[src/rtl/genetico_pkg.sv]
// Shared constants and state type for the evolvable-array fitness evaluator.
package genetico_pkg;

  localparam int IN_W_DEF  = 8;
  localparam int OUT_W_DEF = 8;
  localparam int FIT_W_DEF = IN_W_DEF + $clog2(OUT_W_DEF) + 1;

  function automatic int fit_max(input int in_w, input int out_w);
    return (1 << in_w) * out_w;
  endfunction

  localparam int FIT_MAX = fit_max(IN_W_DEF, OUT_W_DEF);

  typedef enum logic [1:0] {IDLE, RUN, DRAIN, DONE} fit_state_t;

endpackage

[src/rtl/bit_match_count.sv]
// Counts how many bit positions of a and b agree (popcount of the XNOR).
module bit_match_count #(
  parameter int OUT_W = 8,
  localparam int CNT_W = $clog2(OUT_W) + 1
) (
  input  logic [OUT_W-1:0] a,
  input  logic [OUT_W-1:0] b,
  output logic [CNT_W-1:0] count
);

  always_comb begin
    count = '0;
    for (int i = 0; i < OUT_W; i++) begin
      if (a[i] == b[i]) count = count + CNT_W'(1);
    end
  end

endmodule

[src/rtl/fitness_eval.sv]
// Sweeps every input vector through the logic-element array and scores the
// responses against the target ROM, reporting matching-bit count as fitness.
module fitness_eval
  import genetico_pkg::*;
#(
  parameter int IN_W  = IN_W_DEF,
  parameter int OUT_W = OUT_W_DEF,
  parameter int FIT_W = IN_W + $clog2(OUT_W) + 1
) (
  input  logic             clk,
  input  logic             rst_n,
  input  logic             start,
  input  logic             abort,
  output logic             busy,
  output logic             done,
  output logic [FIT_W-1:0] fitness,
  output logic             perfect,
  output logic [IN_W-1:0]  chrom_in,
  input  logic [OUT_W-1:0] chrom_out,
  output logic [IN_W-1:0]  exp_addr,
  input  logic [OUT_W-1:0] exp_data
);

  localparam int CNT_W = $clog2(OUT_W) + 1;
  localparam logic [FIT_W-1:0] MAX  = FIT_W'(fit_max(IN_W, OUT_W));
  localparam logic [IN_W-1:0]  LAST = '1;

  fit_state_t       state;
  logic [IN_W-1:0]  vec;
  logic [OUT_W-1:0] obs_q;
  logic             v1;
  logic [FIT_W-1:0] acc;
  logic [FIT_W-1:0] acc_next;
  logic [CNT_W-1:0] match_cnt;

  // Array response is captured alongside the ROM read so both arrive together.
  bit_match_count #(.OUT_W(OUT_W)) u_match (
    .a     (obs_q),
    .b     (exp_data),
    .count (match_cnt)
  );

  assign acc_next = v1 ? acc + FIT_W'(match_cnt) : acc;
  assign chrom_in = vec;
  assign exp_addr = vec;

  always_ff @(posedge clk or negedge rst_n) begin
    if (!rst_n) begin
      state   <= IDLE;
      vec     <= '0;
      obs_q   <= '0;
      v1      <= 1'b0;
      acc     <= '0;
      busy    <= 1'b0;
      done    <= 1'b0;
      fitness <= '0;
      perfect <= 1'b0;
    end else begin
      case (state)
        IDLE: begin
          vec  <= '0;
          v1   <= 1'b0;
          done <= 1'b0;
          if (start && !abort) begin
            state <= RUN;
            busy  <= 1'b1;
            acc   <= '0;
          end
        end
        RUN: begin
          if (abort) begin
            state <= IDLE;
            busy  <= 1'b0;
            vec   <= '0;
            v1    <= 1'b0;
            acc   <= '0;
          end else begin
            obs_q <= chrom_out;
            v1    <= 1'b1;
            acc   <= acc_next;
            if (vec == LAST) begin
              state <= DRAIN;
              vec   <= '0;
            end else begin
              vec <= vec + IN_W'(1);
            end
          end
        end
        // Last vector's score lands here, so the result is published straight from acc_next.
        DRAIN: begin
          v1 <= 1'b0;
          if (abort) begin
            state <= IDLE;
            busy  <= 1'b0;
            acc   <= '0;
          end else begin
            acc     <= acc_next;
            fitness <= acc_next;
            perfect <= (acc_next == MAX);
            done    <= 1'b1;
            busy    <= 1'b0;
            state   <= DONE;
          end
        end
        default: begin
          done  <= 1'b0;
          state <= IDLE;
        end
      endcase
    end
  end

endmodule

[config.mk]
export PLATFORM = asap7
export DESIGN_NAME = fitness_eval
export DESIGN_NICKNAME = d
export VERILOG_FILES = /design/src/rtl/genetico_pkg.sv /design/src/rtl/bit_match_count.sv /design/src/rtl/fitness_eval.sv
export SDC_FILE = /design/constraint.sdc
export NUM_CORES = 1
export LEC_CHECK = 0
export ABC_AREA = 1
export BUFFER_PORTS_ARGS = -buffer_cell BUFx2_ASAP7_75t_R
export CORE_ASPECT_RATIO = 0.5
export CORE_MARGIN = 1.5
export CORE_UTILIZATION = 63
export CORNER = BC
export DETAILED_ROUTE_END_ITERATION = 10
export PLACE_DENSITY = 0.88
export SLEW_MARGIN = 0
export SYNTH_ARGS = -nofsm -noshare
export SYNTH_HDL_FRONTEND = slang
export SYNTH_SLANG_ARGS = --single-unit
export TNS_END_PERCENT = 30
[constraint.sdc]
# times in ps, capacitances in fF
create_clock -name clk -period 1060 [get_ports clk]
set_input_delay 212 -clock clk [delete_from_list [all_inputs] [get_ports clk]]
set_output_delay 212 -clock clk [all_outputs]
set_load 2 [all_outputs]
==> metrics.yaml <==
timing:
  rsz0062_at_grt: "no"
  final.setup_skew_ps: 3.15
  worst_pin_slew_ps: 152
  finalHoldViolCount: 0
  slew_viol_final: 0
  clock.fmax_mhz: 1480
  setup_tns_ps: 0
  setup_violations: 0
  slew_headroom_pct: 52.6
  post-route-min-period_ps: 677
  period_share_pct: 63.8
flow_run:
  drv_cap: 0
drt:
  drtPass1Iterations: 4
  detail-route-antenna-nets: 0
  drc: 0
  dr_wl_m4_um: 113
  drt_iter0_markers: 90
  drt_wl_total_um: 877
  wl_m3_um: 424
  vias: 3376
  wl_m2_um: 305
  vias_per_cell: 6.89
  wl_per_cell_um: 1.79
cts:
  cts_tree: "done"
  clk-insertion-delay-late_ps: 44
  cts_sinks: 46
  cts_setup_buffers: 0
  cts_resized: 0
  clk_pin_slew_ps: 21
  postCtsHoldBufs: 0
  cts_root_buffer: "BUFx4"
  cts-buffers-inserted: 5
  htree_levels: 2
  cts_max_path_buffers: 2
worst_setup_path:
  crit_path_max_fanout: 5
  cp.arrival_ps: 707
  end_kind: "flip-flop"
  cp.required_ps: 1090
  crit_type: "primary input to flip-flop"
  critPathLaunchType: "primary input"
synth:
  syn_inst: 358
  yosys.area.top_type: "DFFASRHQNx1"
  synthXorXnorAreaFrac_pct: 7.56
  synthTopCellsByArea: "DFFASRHQNx1, NOR2x1, OAI21x1, AO21x1, INVx1"
  yosysUniqueCellTypes: 32
  synth_fa_ha_area_share_pct: 1.57
  synth_area_um2: 47.5
  synth-simple-area-share_pct: 22.2
  synth_ff_type: "DFFASRHQNx1"
  synth_top_area_share_pct: 36.7
  synth_compound_area_share_pct: 23.0
  ys_ff_latch: 46
  ys_warn_count: 1
  synth-async-reset-ratio_pct: 100
  seq_area_frac_synth_pct: 36.7
  synth_comb_area_leader: "compound AO/OA/AOI/OAI gates"
  avgSynthCellArea_um2: 0.133
placement:
  routabilityCongestion: 0.567
  numPortBuffers: 50
  dp_hpwl_um: 703
  dp.cells: 482
  placed_area_um2: 53.2
floorplan:
  core_um2: 72.8
  ios: 51
  row_count: 22
  die_w_um: 15.3
  die_h_um: 9.14
  initial_core_util_pct: 65.2
  dieArea_um2: 140
grt:
  grt_pass1_wl_um: 1460
  grt_pass1_vias: 3227
  grt_max_degree: 47
  gr-total-overflow: 0
  grtUsageTotal_pct: 7.76
cells_and_area:
  fin_util_pct: 74.9
  layout-drive-gt1-share_pct: 22.9
  design_area_um2: 54.5
  nNetsFinal: 468
  diodes: 0
  final_cell_count_no_fill: 490
  area_growth_pct: 14.9
  nFillCells: 339
worst_hold_path:
  hold_class: "flip-flop to flip-flop"
power_and_ir_drop:
  powerDensity_mw_per_mm2: 9400
  power.leakage_nw: 27.7
  vdd_drop_max_mv: 4.76
status:
  status: "finished, final reports clean"
-- synthesized netlist by cell type, drive strengths merged (2+ instances only) --
cell       instances
INV               68
DFFASRHQN         46
NOR2              41
AO21              34
OAI21             26
NAND2             24
AOI21             23
XOR2              19
BUF               15
AND3              13
NAND3             12
AO32              10
AND2               8
FA                 3
NOR3               3
OA21               3
XNOR2              3
AOI211             2
-- worst paths after layout --
| check | start | slack [ps] | endpoint | cells after the start |
|---|---|---|---|---|
| worst max-delay path | exp_data[2] | 383 | perfect$_DFFE_PN0P_ | 23 |
| worst min-delay path | busy$_DFFE_PN0P_ | 46 | busy$_DFFE_PN0P_ | 2 |
| worst max register to register | obs_q[1]$_DFFE_PN0P_ | 504 | perfect$_DFFE_PN0P_ | 22 |
| worst min register to register | busy$_DFFE_PN0P_ | 46 | busy$_DFFE_PN0P_ | 2 |
| max in group asynchronous | rst_n | 838 | obs_q[6]$_DFFE_PN0P_ | 1 |
| min in group asynchronous | rst_n | 195 | fitness[0]$_DFFE_PN0P_ | 1 |
-- layout make-up --
| type | count | area, µm² | area share (%) |
|---|---|---|---|
| clock inverter | 1 | 0.321 | 0.588 |
| sequential | 46 | 17.4 | 32.0 |
| clock buffer | 7 | 0.977 | 1.79 |
| timing repair buffer | 50 | 3.65 | 6.68 |
| inverter | 68 | 3.05 | 5.59 |
| tap | 44 | 1.28 | 2.35 |
| tie | 46 | 2.01 | 3.69 |
| multi-input combinational | 228 | 25.8 | 47.3 |
-- metrics by stage --
stage / setup slack, ps / hold WS [ps] / power [mW]
final: 383 / 46.3 / 0.513
after global routing: 367 / 48.8 / 0.532
after CTS: 385 / 46.6 / 0.514
after detailed placement: 341 / 46.5 / 0.466
after global placement: 351 / 45.9 / 0.459
after floorplan: 382 / 45.5 / 0.431
-- sequential cells by signal, indices dropped and copies added (netlist names) --
register and cells:
perfect 1, acc 12, obs_q 8, v1 1, done 1, state 2, busy 1, chrom_in 8
fitness 12
-- critical path: stages --
cell	delay (ps)
BUFx2	13
XOR2x2	28
XOR2x1	21
NAND2x1	18
NAND3x1	15
AOI21x1	23
FAx1	62
INVx1	23
XOR2x2	39
NOR2x1	10
AO21x1	18
XOR2x2	22
FAx1	35
INVx2	18
FAx1	33
NOR2x1	16
OAI21x1	13
AOI21x1	18
XOR2x2	29
NAND2x1	8
AOI21x1	11
NAND3x1	9
OAI21x1	9
-- where the power goes --
group	internal (mW)	leakage [nW]	switching [mW]
clock network	0.0250	0.931	0.0232
logic	0.142	22.0	0.232
registers	0.0723	4.79	0.0189
total	0.239	27.7	0.274
-- logic make-up (layout without fill, tap and decap cells) --
| family | count (synthesis) | after routing |
|---|---|---|
| adders and majority gates | 4 | 4 |
| DFF | 46 | 46 |
| AOI/OAI and AO/OA | 101 | 101 |
| xor gates and xnor gates | 22 | 22 |
| other | 1 | 46 |
| buffers and inverters | 83 | 126 |
| and+or+nand+nor | 101 | 101 |
-- placed cells by master (no fill, tap or decap) --
cell	netlist	layout
INVx1	64	64
BUFx2	14	50
DFFASRHQNx1	46	46
TIEHIx1	1	46
NOR2x1	39	39
AO21x1	32	32
OAI21x1	26	26
AOI21x1	23	23
NAND2x1	22	22
XOR2x2	15	15
AND3x1	13	13
NAND3x1	10	10
AO32x1	10	10
AND2x2	8	8
BUFx4	0	5
XOR2x1	4	4
INVx2	3	3
XNOR2x2	3	3
OA21x2	3	3
FAx1	3	3
NOR2x2	2	2
NOR3x1	2	2
NAND3x2	2	2
NAND2x2	2	2
AO21x2	2	2
AOI211x1	2	2
BUFx12	0	2
MAJx2	1	1
NOR3x2	1	1
INVx3	1	1
OAI22x1	1	1
OA211x2	1	1
AO22x1	1	1
CKINVDCx5p33	0	1
-- layer usage --
layer	vias to the layer above	GRT usage [%]	part of all wire [%]
M2	1833	17.4	35
M7	-	0	0
M5	0	2.20	3.9
M1	1259	-	-
M4	39	2.71	13
M6	0	0	0
M3	245	15.5	48
(Power assumes the default switching activity.)
